==> src/rtl/wb_commit_stage.sv <==
// ---------------------------------------------------------------------------
// wb_commit_stage
//
// Registered write-back / commit stage sitting between MEM and the GPR/CSR
// register files. One MEM result is captured per valid/ready handshake and
// presented for exactly one cycle. In that cycle the stage drives the write
// strobes, the forwarding data, the commit pulse and the halt status.
//
// For loads, the stage extracts the addressed lane from the naturally
// aligned memory word. It then sign- or zero-extends that lane to XLEN.
// A system-halt op latches the stage into HALTED. Only reset leaves HALTED.
//
// Optional feature macro: WB_PERF_CNT_EN
//   When defined, the build adds the PERF_W parameter and the WB_o_commit_cnt
//   port. That port is a free-running retired-instruction counter.
//
// Ports
//   clk, rst_n                     clock, async active-low reset
//   WB_i_valid / WB_o_ready        input handshake
//   WB_i_pc, WB_i_inst             PC / instruction of the incoming op
//   WB_i_ALU_ALUout                ALU result (low bits = load byte offset)
//   WB_i_ALU_CSR_out               CSR write data
//   WB_i_rdata                     aligned memory word for loads
//   WB_i_load_type                 load funct3
//   WB_i_rd, WB_i_csr_rd           destination indices
//   WB_i_write_gpr/_csr, WB_i_mem_to_reg, WB_i_system_halt   control
//   WB_o_rf_busW, WB_o_csr_busW    write data
//   WB_o_rd, WB_o_csr_rd           registered indices
//   WB_o_RegWr, WB_o_CSRWr         one-cycle write strobes
//   WB_o_fwd_valid                 WB_o_rf_busW is valid forwarding data
//   WB_o_commit                    one-cycle retire pulse
//   WB_o_pc, WB_o_inst             retiring op
//   WB_o_system_halt               sticky halt
//   WB_o_misalign                  retiring load was misaligned
//   WB_o_commit_cnt                retire counter (WB_PERF_CNT_EN only)
// ---------------------------------------------------------------------------
module wb_commit_stage #(
    parameter int XLEN   = 32,
    parameter int GPR_AW = 5,
    parameter int CSR_AW = 2
`ifdef WB_PERF_CNT_EN
    ,
    parameter int PERF_W = 32
`endif
) (
    input  logic              clk,
    input  logic              rst_n,
    input  logic              WB_i_valid,
    output logic              WB_o_ready,
    input  logic [31:0]       WB_i_pc,
    input  logic [31:0]       WB_i_inst,
    input  logic [XLEN-1:0]   WB_i_ALU_ALUout,
    input  logic [XLEN-1:0]   WB_i_ALU_CSR_out,
    input  logic [XLEN-1:0]   WB_i_rdata,
    input  logic [2:0]        WB_i_load_type,
    input  logic [GPR_AW-1:0] WB_i_rd,
    input  logic [CSR_AW-1:0] WB_i_csr_rd,
    input  logic              WB_i_write_gpr,
    input  logic              WB_i_write_csr,
    input  logic              WB_i_mem_to_reg,
    input  logic              WB_i_system_halt,
    output logic [XLEN-1:0]   WB_o_rf_busW,
    output logic [XLEN-1:0]   WB_o_csr_busW,
    output logic [GPR_AW-1:0] WB_o_rd,
    output logic [CSR_AW-1:0] WB_o_csr_rd,
    output logic              WB_o_RegWr,
    output logic              WB_o_CSRWr,
    output logic              WB_o_fwd_valid,
    output logic              WB_o_commit,
    output logic [31:0]       WB_o_pc,
    output logic [31:0]       WB_o_inst,
    output logic              WB_o_system_halt,
    output logic              WB_o_misalign
`ifdef WB_PERF_CNT_EN
    ,
    output logic [PERF_W-1:0] WB_o_commit_cnt
`endif
);

    localparam int OFFW = $clog2(XLEN / 8);

    typedef enum logic {
        RUN    = 1'b0,
        HALTED = 1'b1
    } state_t;

    state_t            r_state;
    state_t            w_nextState;

    logic              r_validQ;
    logic              r_haltQ;
    logic [31:0]       r_pcQ;
    logic [31:0]       r_instQ;
    logic [XLEN-1:0]   r_aluOutQ;
    logic [XLEN-1:0]   r_csrOutQ;
    logic [XLEN-1:0]   r_rdataQ;
    logic [2:0]        r_loadTypeQ;
    logic [GPR_AW-1:0] r_rdQ;
    logic [CSR_AW-1:0] r_csrRdQ;
    logic              r_writeGprQ;
    logic              r_writeCsrQ;
    logic              r_memToRegQ;

    logic              w_accept;
    logic              w_retireHalt;
    logic [OFFW-1:0]   w_off;
    logic [XLEN-1:0]   w_shifted;
    logic [XLEN-1:0]   w_extracted;
    logic              w_misRaw;

    assign w_retireHalt = r_validQ & r_haltQ;
    assign WB_o_ready   = (r_state == RUN) & ~w_retireHalt;
    assign w_accept     = WB_i_valid & WB_o_ready;

    // The stage leaves RUN in the cycle the halt op retires.
    // No event other than reset brings it back to RUN.
    always_comb begin
        w_nextState = r_state;
        if (r_state == RUN && w_retireHalt) begin
            w_nextState = HALTED;
        end
    end

    always_ff @(posedge clk or negedge rst_n) begin
        if (!rst_n) begin
            r_state <= RUN;
        end else begin
            r_state <= w_nextState;
        end
    end

    // Single-entry pipeline register. The entry always drains after one
    // cycle, so valid drops whenever nothing new is accepted.
    always_ff @(posedge clk or negedge rst_n) begin
        if (!rst_n) begin
            r_validQ    <= 1'b0;
            r_haltQ     <= 1'b0;
            r_pcQ       <= '0;
            r_instQ     <= '0;
            r_aluOutQ   <= '0;
            r_csrOutQ   <= '0;
            r_rdataQ    <= '0;
            r_loadTypeQ <= '0;
            r_rdQ       <= '0;
            r_csrRdQ    <= '0;
            r_writeGprQ <= 1'b0;
            r_writeCsrQ <= 1'b0;
            r_memToRegQ <= 1'b0;
        end else if (w_accept) begin
            r_validQ    <= 1'b1;
            r_haltQ     <= WB_i_system_halt;
            r_pcQ       <= WB_i_pc;
            r_instQ     <= WB_i_inst;
            r_aluOutQ   <= WB_i_ALU_ALUout;
            r_csrOutQ   <= WB_i_ALU_CSR_out;
            r_rdataQ    <= WB_i_rdata;
            r_loadTypeQ <= WB_i_load_type;
            r_rdQ       <= WB_i_rd;
            r_csrRdQ    <= WB_i_csr_rd;
            r_writeGprQ <= WB_i_write_gpr;
            r_writeCsrQ <= WB_i_write_csr;
            r_memToRegQ <= WB_i_mem_to_reg;
        end else begin
            r_validQ    <= 1'b0;
        end
    end

    // Load lane extraction. The byte offset shifts the addressed lane down
    // to bit 0. The lane is then extended to XLEN. The size casts of signed
    // lanes sign-extend, and the casts of unsigned lanes zero-extend.
    // For XLEN=32, LD and LWU behave exactly like LW.
    always_comb begin
        w_off       = r_aluOutQ[OFFW-1:0];
        w_shifted   = r_rdataQ >> {w_off, 3'b000};
        w_extracted = XLEN'($signed(w_shifted[31:0]));
        w_misRaw    = (w_off[1:0] != 2'b00);
        case (r_loadTypeQ)
            3'b000: begin
                w_extracted = XLEN'($signed(w_shifted[7:0]));
                w_misRaw    = 1'b0;
            end
            3'b001: begin
                w_extracted = XLEN'($signed(w_shifted[15:0]));
                w_misRaw    = w_off[0];
            end
            3'b011: begin
                if (XLEN == 64) begin
                    w_extracted = r_rdataQ;
                    w_misRaw    = (w_off != '0);
                end
            end
            3'b100: begin
                w_extracted = XLEN'(w_shifted[7:0]);
                w_misRaw    = 1'b0;
            end
            3'b101: begin
                w_extracted = XLEN'(w_shifted[15:0]);
                w_misRaw    = w_off[0];
            end
            3'b110: begin
                w_extracted = XLEN'(w_shifted[31:0]);
            end
            default: begin
            end
        endcase
    end

    // A misaligned load still retires and still strobes, but it writes zero.
    assign WB_o_rf_busW     = r_memToRegQ ? (w_misRaw ? '0 : w_extracted) : r_aluOutQ;
    assign WB_o_misalign    = r_validQ & r_memToRegQ & w_misRaw;
    assign WB_o_csr_busW    = r_csrOutQ;
    assign WB_o_rd          = r_rdQ;
    assign WB_o_csr_rd      = r_csrRdQ;
    assign WB_o_RegWr       = r_validQ & r_writeGprQ & (r_rdQ != '0);
    assign WB_o_CSRWr       = r_validQ & r_writeCsrQ;
    assign WB_o_fwd_valid   = WB_o_RegWr;
    assign WB_o_commit      = r_validQ;
    assign WB_o_pc          = r_pcQ;
    assign WB_o_inst        = r_instQ;
    assign WB_o_system_halt = (r_state == HALTED) | w_retireHalt;

`ifdef WB_PERF_CNT_EN
    // Retire counter. It wraps naturally modulo 2^PERF_W.
    logic [PERF_W-1:0] r_commitCnt;

    always_ff @(posedge clk or negedge rst_n) begin
        if (!rst_n) begin
            r_commitCnt <= '0;
        end else if (r_validQ) begin
            r_commitCnt <= r_commitCnt + 1'b1;
        end
    end

    assign WB_o_commit_cnt = r_commitCnt;
`endif

endmodule

==> config.mk <==
export PLATFORM = ihp-sg13g2
export DESIGN_NAME = wb_commit_stage
export DESIGN_NICKNAME = d
export VERILOG_FILES = /design/src/rtl/wb_commit_stage.sv
export SDC_FILE = /design/constraint.sdc
export NUM_CORES = 1
export LEC_CHECK = 0
export BUFFER_PORTS_ARGS = -buffer_cell sg13g2_buf_2
export CORE_UTILIZATION = 45
export CTS_CLUSTER_DIAMETER = 80
export DETAILED_ROUTE_END_ITERATION = 8
export GPL_ROUTABILITY_DRIVEN = 0
export GPL_TIMING_DRIVEN = 1
export PLACE_DENSITY = 0.76
export SLEW_MARGIN = 20
export SYNTH_ARGS = -nofsm -noshare
export SYNTH_HDL_FRONTEND = slang
export SYNTH_SLANG_ARGS = --single-unit
export TNS_END_PERCENT = 100
==> constraint.sdc <==
create_clock -name clk -period 0.85 [get_ports clk]
set_input_delay 0.0425 -clock clk [delete_from_list [all_inputs] [get_ports clk]]
set_output_delay 0.0425 -clock clk [all_outputs]
set_load 0.01 [all_outputs]
==> run_results.csv, run 1 <==
group,metric,value,unit
status,status,"complete, but fails checks",
status,failing_checks,"fanout limit, setup timing",
clock_network,tritoncts,"done",
critical_path,crit_arrival,1.37,ns
clock_network,inserted_clock_buffers,49,
timing,setup_ws,-0.566,ns
timing,timing.final.hold_violations,0,
clock_network,cts_root_buf,"sg13g2_buf_8",
critical_path,r2r-start,"WB_o_commit",
timing,finalMaxSlewViolations,0,
die,placement_rows,46,
finish,area_growth,73.2,%
clock_network,insertion_delay,0.38,ns
critical_path,cpMaxStageDelayCell,"sg13g2_mux4_1",
die,dieHeight,212,um
finish,finalCoreUtilization,79.3,%
logic_synthesis,syn_inst,513,
routing,drt_pass1_iterations,4,
placed_design,io_buffer_count,318,
critical_path,critPathLaunchType,"register",
logic_synthesis,synth_cell_type_count,29,
critical_path,cpPeakStageDelay,0.27,ns
logic_synthesis,synth_top_area_share,61.5,%
global_route,grt_pass1_vias,7545,
finish,antenna-diode-count,0,
die,fp.dieW,212,um
die,core_region_area,30600,um2
logic_synthesis,synth.cell_area,14000,um2
routing,routed_wirelength,44500,um
timing,post_route_clock_skew,0.0127,ns
power_and_ir_drop,share_comb_of_total_power,36.6,%
power_and_ir_drop,seq_power_share,43.8,%
critical_path,critical_path.cell_chain,"mux4_1, nor2b_1, o21ai_1, buf_8, o21ai_1, buf_2",
critical_path,cp_common_cell,"sg13g2_o21ai_1",
critical_path,cp.required,0.81,ns
die,die_footprint,44700,um2
global_route,grt_start_max_net_pins,17,
global_route,gr-usage-metal4,0.158,%
power_and_ir_drop,p_leak,736,nW
timing,clock.fmax,706,MHz
power_and_ir_drop,power_density,1780,nW/um2
logic_synthesis,synth_fp_nets,690,
clock_network,cts.htree.levels,5,
worst_hold_path,hold_start,"WB_i_valid",
logic_synthesis,yosys_most_used_dff,"sg13g2_dfrbpq_1",
critical_path,cp_max_fo,7,
timing,setup_violations,214,
timing,finalWorstPathRequiredPeriod,1.42,ns
die,tapcell.inserted,0,
clock_network,cts_num_sinks,176,
routing,detail-route-antenna-nets,0,
die,ioPinCount,319,
power_and_ir_drop,switching_share,25.3,%
timing,finalHoldWorstSlack,0.175,ns
clock_network,cts-root-to-sink-buffers,3,
die,initial_core_util,45.8,%
finish,final_layout_size_suffix_gt1_share,41.2,%
logic_synthesis,synth.yosys.warnings,1,
worst_hold_path,worst_hold_path_type,"in -> reg",
timing,max_slew_margin,90.0,%
critical_path,critPathTopFamily,"multiplexers",
finish,final_layout_net_count,1362,
timing,final.period_utilization,167,%
power_and_ir_drop,intPower,32.3,mW
logic_synthesis,yosysSeqAreaShare,61.5,%
critical_path,worst-setup-path-type,"reg -> out",
global_route,grt_antenna_before_repair,0,
finish,final_cell_count_no_fill,1199,
timing,fin_setup_tns,-50.59,ns
global_route,grt_use_metal2,31.6,%
critical_path,worst_setup_path_end_kind,"output pin",
critical_path,worst-path-buf-inv,2,
routing,post_drt_via_cell_ratio,5.77,
power_and_ir_drop,netSwitchingPower,10.9,mW
logic_synthesis,ys_ff_latch,176,
power_and_ir_drop,worst_ir_drop_vdd,31500,uV
routing,avgRoutedWirePerCell,37.1,um
logic_synthesis,synth_largest_area_cell,"sg13g2_dfrbpq_1",
global_route,grt_first_pass_wirelength,62200,um
clock_network,clk_slew_on_worst_s_h_paths,0.03,ns
routing,vias,6922,
timing,grt_setup_unrepaired,"yes",
routing,detail_route.drc_violations,0,
global_route,grt_use_total,12.6,%
global_route,globalRoute.busiestLayer,"Metal2",
placed_design,detailed_place_hpwl,26300,um
timing,fanout_violations,1,
critical_path,crit_start,"r_aluOutQ[0]",
routing,detail_route.iter0.violations,391,
logic_synthesis,avgSynthCellArea,27.3,um2
placed_design,placed_cells_incl_taps,929,
global_route,globalRoute.totalOverflow,0,
global_route,groute.layer.metal3.usage,19.7,%
logic_synthesis,post_synth_main_area_contributors,"sg13g2_dfrbpq_1, sg13g2_mux2_1, sg13g2_buf_8",
power_and_ir_drop,clock_power_share,19.6,%
job,max_cap_viol_count,0,
timing,measured_slew_at_the_worst_slew_check_pin,0.252,ns
kinds of logic after synthesis:
family,synth area share (%)
mux,25.2
flops,61.5
compound gates,4.19
simple gates,3.20
buf+inv,5.93
power by group through the flow:
stage | Clock, mW | Combinational [mW] | Sequential (mW)
after global routing | 8.87 | 16.6 | 19.2
after floorplan | 0 | 6.82 | 18.6
after CTS | 8.40 | 14.8 | 18.6
final | 8.48 | 15.8 | 18.9
after global placement | 0 | 12.1 | 18.6
after detailed placement | 0 | 12.2 | 18.6
layout by cell type, fill, tap and decap left out, types with 2 or more instances in the layout:
cell                  Yosys  routed
sg13g2_dfrbpq_2           0       6
sg13g2_a221oi_1           7       7
sg13g2_a21o_1             3       3
sg13g2_nand3b_1           4       4
sg13g2_buf_8             19      64
sg13g2_inv_1             11      25
sg13g2_dfrbpq_1         176     170
sg13g2_buf_4             10       3
sg13g2_nor2b_1            3       3
sg13g2_nor4_2             1       2
sg13g2_a22oi_1           24      24
sg13g2_nand2_2            0       5
sg13g2_a21oi_2            1       5
sg13g2_buf_2              1     336
sg13g2_nand2_1           14       9
sg13g2_inv_2              0       2
sg13g2_mux2_1           180     180
sg13g2_mux4_1             7       7
sg13g2_o21ai_1           14      14
sg13g2_dlygate4sd3_1      0     175
sg13g2_buf_1              3      63
sg13g2_buf_16             3      65
sg13g2_nand2b_1          17      17
metal layers:
metal	part of all wire (%)	wire length, um
Metal2	53	23800
Metal3	44	19700
Metal4	2.4	1070
Metal5	0.085	38
registers in the layout, summed over array words and instances (netlist names):
register,flops
r_writeGprQ,1
r_loadTypeQ,3
r_haltQ,1
r_aluOutQ,32
r_rdataQ,32
r_memToRegQ,1
WB_o_csr_busW,32
r_writeCsrQ,1
WB_o_csr_rd,2
WB_o_inst,32
r_state,1
WB_o_commit,1
WB_o_rd,5
WB_o_pc,32
worst register-to-register path, stage by stage, from the launching register on:
cell	delay [ns]
sg13g2_dfrbpq_2	0.18
sg13g2_a21o_1	0.14
sg13g2_inv_2	0.04
sg13g2_and2_2	0.14
sg13g2_buf_8	0.11
sg13g2_buf_16	0.10
sg13g2_buf_8	0.08
sg13g2_buf_16	0.07
sg13g2_mux2_1	0.15
metrics by stage:
| step | power (mW) | area [um2] | worst slack [ns] |
|---|---|---|---|
| after global routing | 44.7 | 24300 | -0.648 |
| after floorplan | 25.5 | 14000 | -0.168 |
| after detailed placement | 30.9 | 17800 | -0.232 |
| after CTS | 41.8 | 23900 | -0.571 |
| final | 43.2 | 24300 | -0.566 |
| after global placement | 30.7 | 17800 | -0.209 |
worst paths after layout:
path / slack [ns] / end / cells after the start
setup / recovery: -0.57 / WB_o_rf_busW[10] / 6
hold / removal: 0.17 / r_rdataQ[26] / 5
setup reg to reg: -0.27 / WB_o_pc[12] / 8
hold reg to reg: 0.31 / r_aluOutQ[13] / 1
max in group asynchronous: 0.11 / WB_o_pc[22] / 5
min in group asynchronous: 0.39 / r_writeGprQ / 3
Yosys cell counts (2+ instances only):
cell type / n
sg13g2_mux2_1: 180
sg13g2_dfrbpq_1: 176
sg13g2_a22oi_1: 24
sg13g2_buf_8: 19
sg13g2_nand2b_1: 17
sg13g2_nand2_1: 14
sg13g2_o21ai_1: 14
sg13g2_inv_1: 11
sg13g2_buf_4: 10
sg13g2_a221oi_1: 7
sg13g2_mux4_1: 7
sg13g2_a21oi_1: 5
sg13g2_nand3b_1: 4
sg13g2_a21o_1: 3
sg13g2_buf_1: 3
sg13g2_buf_16: 3
sg13g2_nor2b_1: 3
sg13g2_and2_1: 2
repair_timing:
action / CTS / global route
pin swaps: 15 / 7
hold buffers: 175 / 0
hold endpoints to repair: 179 / 0
resized for setup: 111 / 35
setup endpoints to repair: 214 / 214
setup buffers: 24 / 14
area by class of cell:
| class | count | area, um2 |
|---|---|---|
| repair buffers | 657 | 9360 |
| multi-input cells | 289 | 4630 |
| fillers | 967 | 6340 |
| clock inverters | 16 | 87.1 |
| clock buffers | 49 | 1500 |
| inverters | 12 | 74.4 |
| flip-flops and latches | 176 | 8630 |
No activity file was read; power rests on OpenSTA's default activity.
==> run 2, diff against run 1 <==
Settings changed: CORE_UTILIZATION 45 to 50, PLACE_DENSITY 0.76 to 0.8.
Clock period 0.85 ns to 1.7 ns, I/O delays scaled along.
==> run 2 against run 1 <==
Against the previous run: the run ends with fanout limit unresolved; count of clock-buffer cells in the layout unchanged; via count down 3.9%; register-to-register slack improved by 0.44 ns.
==> run_results.csv, run 2 (synthesis gave the netlist of run 1 again) <==
group,metric,value,unit
finish,final_layout_net_count,1287,
die,dieHeight,202,um
critical_path,worst_setup_path_end_kind,"output pin",
job,max_cap_viol_count,0,
finish,finalCoreUtilization,78.6,%
global_route,globalRoute.totalOverflow,0,
power_and_ir_drop,power_density,922,nW/um2
die,ioPinCount,319,
global_route,grt_first_pass_wirelength,59300,um
die,placement_rows,43,
routing,detail_route.iter0.violations,329,
timing,setup_ws,0.107,ns
timing,final.period_utilization,93.7,%
critical_path,critical_path.cell_chain,"mux4_1, nand2b_2, a21oi_2, buf_2, buf_2, nand2b_1, buf_2",
routing,routed_wirelength,40500,um
finish,antenna-diode-count,0,
clock_network,cts_num_sinks,176,
clock_network,insertion_delay,0.37,ns
timing,finalMaxSlewViolations,0,
clock_network,tritoncts,"done",
status,status,"complete, but fails checks",
critical_path,cp_common_cell,"sg13g2_buf_2",
timing,fanout_violations,1,
critical_path,worst-path-buf-inv,3,
routing,drt_pass1_iterations,4,
power_and_ir_drop,overall_power,19.7,mW
clock_network,cts_root_buf,"sg13g2_buf_8",
timing,post_route_clock_skew,0.00563,ns
critical_path,cpPeakStageDelay,0.32,ns
finish,area_growth,52.3,%
clock_network,cts.htree.levels,5,
placed_design,post-place-ws,0.268,ns
status,failing_checks,"fanout limit",
finish,mostFrequentLayoutCells,"sg13g2_buf_2, sg13g2_mux2_1, sg13g2_dfrbpq_1",
placed_design,detailed_place_hpwl,26900,um
global_route,grt_pass1_vias,7246,
die,die_footprint,41000,um2
global_route,grt_antenna_before_repair,0,
timing,fin_setup_tns,0,ns
critical_path,cp_max_fo,8,
clock_network,inserted_clock_buffers,49,
timing,measured_slew_at_the_worst_slew_check_pin,0.249,ns
placed_design,io_buffer_count,318,
power_and_ir_drop,p_leak,619,nW
routing,detail-route-antenna-nets,0,
die,fp.dieW,202,um
critical_path,critPathLaunchType,"register",
worst_hold_path,worst_hold_path_type,"in -> reg",
die,tapcell.inserted,0,
global_route,grt_use_total,12.9,%
finish,most_common_cell_after_layout_fill_and_taps_aside,"sg13g2_buf_2",
finish,final_layout_size_suffix_gt1_share,34.9,%
routing,vias,6651,
clock_network,cts-root-to-sink-buffers,3,
power_and_ir_drop,worst_ir_drop_vdd,15600,uV
critical_path,critPathTopFamily,"buffers and inverters",
timing,finalWorstPathRequiredPeriod,1.59,ns
critical_path,crit_arrival,1.51,ns
timing,max_slew_margin,90.1,%
routing,avgRoutedWirePerCell,36.0,um
critical_path,cp.required,1.62,ns
critical_path,worst-setup-path-type,"reg -> out",
die,core_region_area,27200,um2
critical_path,cpMaxStageDelayCell,"sg13g2_mux4_1",
clock_network,clk_slew_on_worst_s_h_paths,0.03,ns
die,initial_core_util,51.6,%
timing,setup_violations,0,
timing,clock.fmax,628,MHz
global_route,grt_start_max_net_pins,17,
timing,timing.final.hold_violations,0,
routing,post_drt_via_cell_ratio,5.92,
routing,detail_route.drc_violations,0,
## run 2: timing repair
action                                  4_1_cts  5_1_grt
pin swaps                                     1        3
setup buffers                                 1        4
endpoints found under the hold margin       174        0
resized for setup                             3        5
endpoints found under the setup margin        7       12
hold buffers                                174        0
## run 2: cell type report
| type | count | area, um2 |
|---|---|---|
| clock buffer | 49 | 1500 |
| clock inverter | 16 | 87.1 |
| fill | 857 | 5800 |
| inverter | 12 | 70.8 |
| multi-input combinational | 289 | 4570 |
| sequential | 176 | 8620 |
| timing repair buffer | 582 | 6490 |
## run 2: where the power goes
| part | switching (mW) | internal (mW) |
|---|---|---|
| Combinational | 2.58 | 3.40 |
| Sequential | 1.06 | 8.45 |
| Clock | 1.37 | 2.82 |
| Total | 5.02 | 14.7 |
## run 2: worst min-delay path: stages
cell	delay, ns
sg13g2_buf_2	0.06
sg13g2_and2_1	0.16
sg13g2_buf_8	0.13
## run 2: routing by layer
layer	vias up	routed length, um	GRT usage, %
Metal1	3223	-	-
Metal2	3234	22100	33.7
Metal3	194	17200	19.4
Metal4	0	1180	0.0971
Metal5	-	0	0
## run 2: worst paths after layout
path                       slack (ns)    startpoint                 to  cells past startpoint
max                              0.11  r_aluOutQ[0]   WB_o_rf_busW[30]                      7
min                              0.10    WB_i_valid        WB_o_commit                      3
max reg2reg                      0.17   WB_o_commit  WB_o_csr_busW[17]                      6
min reg2reg                      0.29       r_state            r_state                      1
max in group asynchronous        1.07         rst_n        WB_o_pc[23]                      4
min in group asynchronous        0.11         rst_n      WB_o_inst[26]                      2
## run 2: metrics by stage
stage / cells / cell area [um2] / hold WS, ns
final: 1124 / 21300 / 0.104
after global routing: 1124 / 21300 / 0.0998
after CTS: 1120 / 21300 / 0.0776
after global placement: 880 / 16800 / 0.248
after floorplan: 513 / 14000 / 0.181
after detailed placement: 880 / 16800 / 0.255
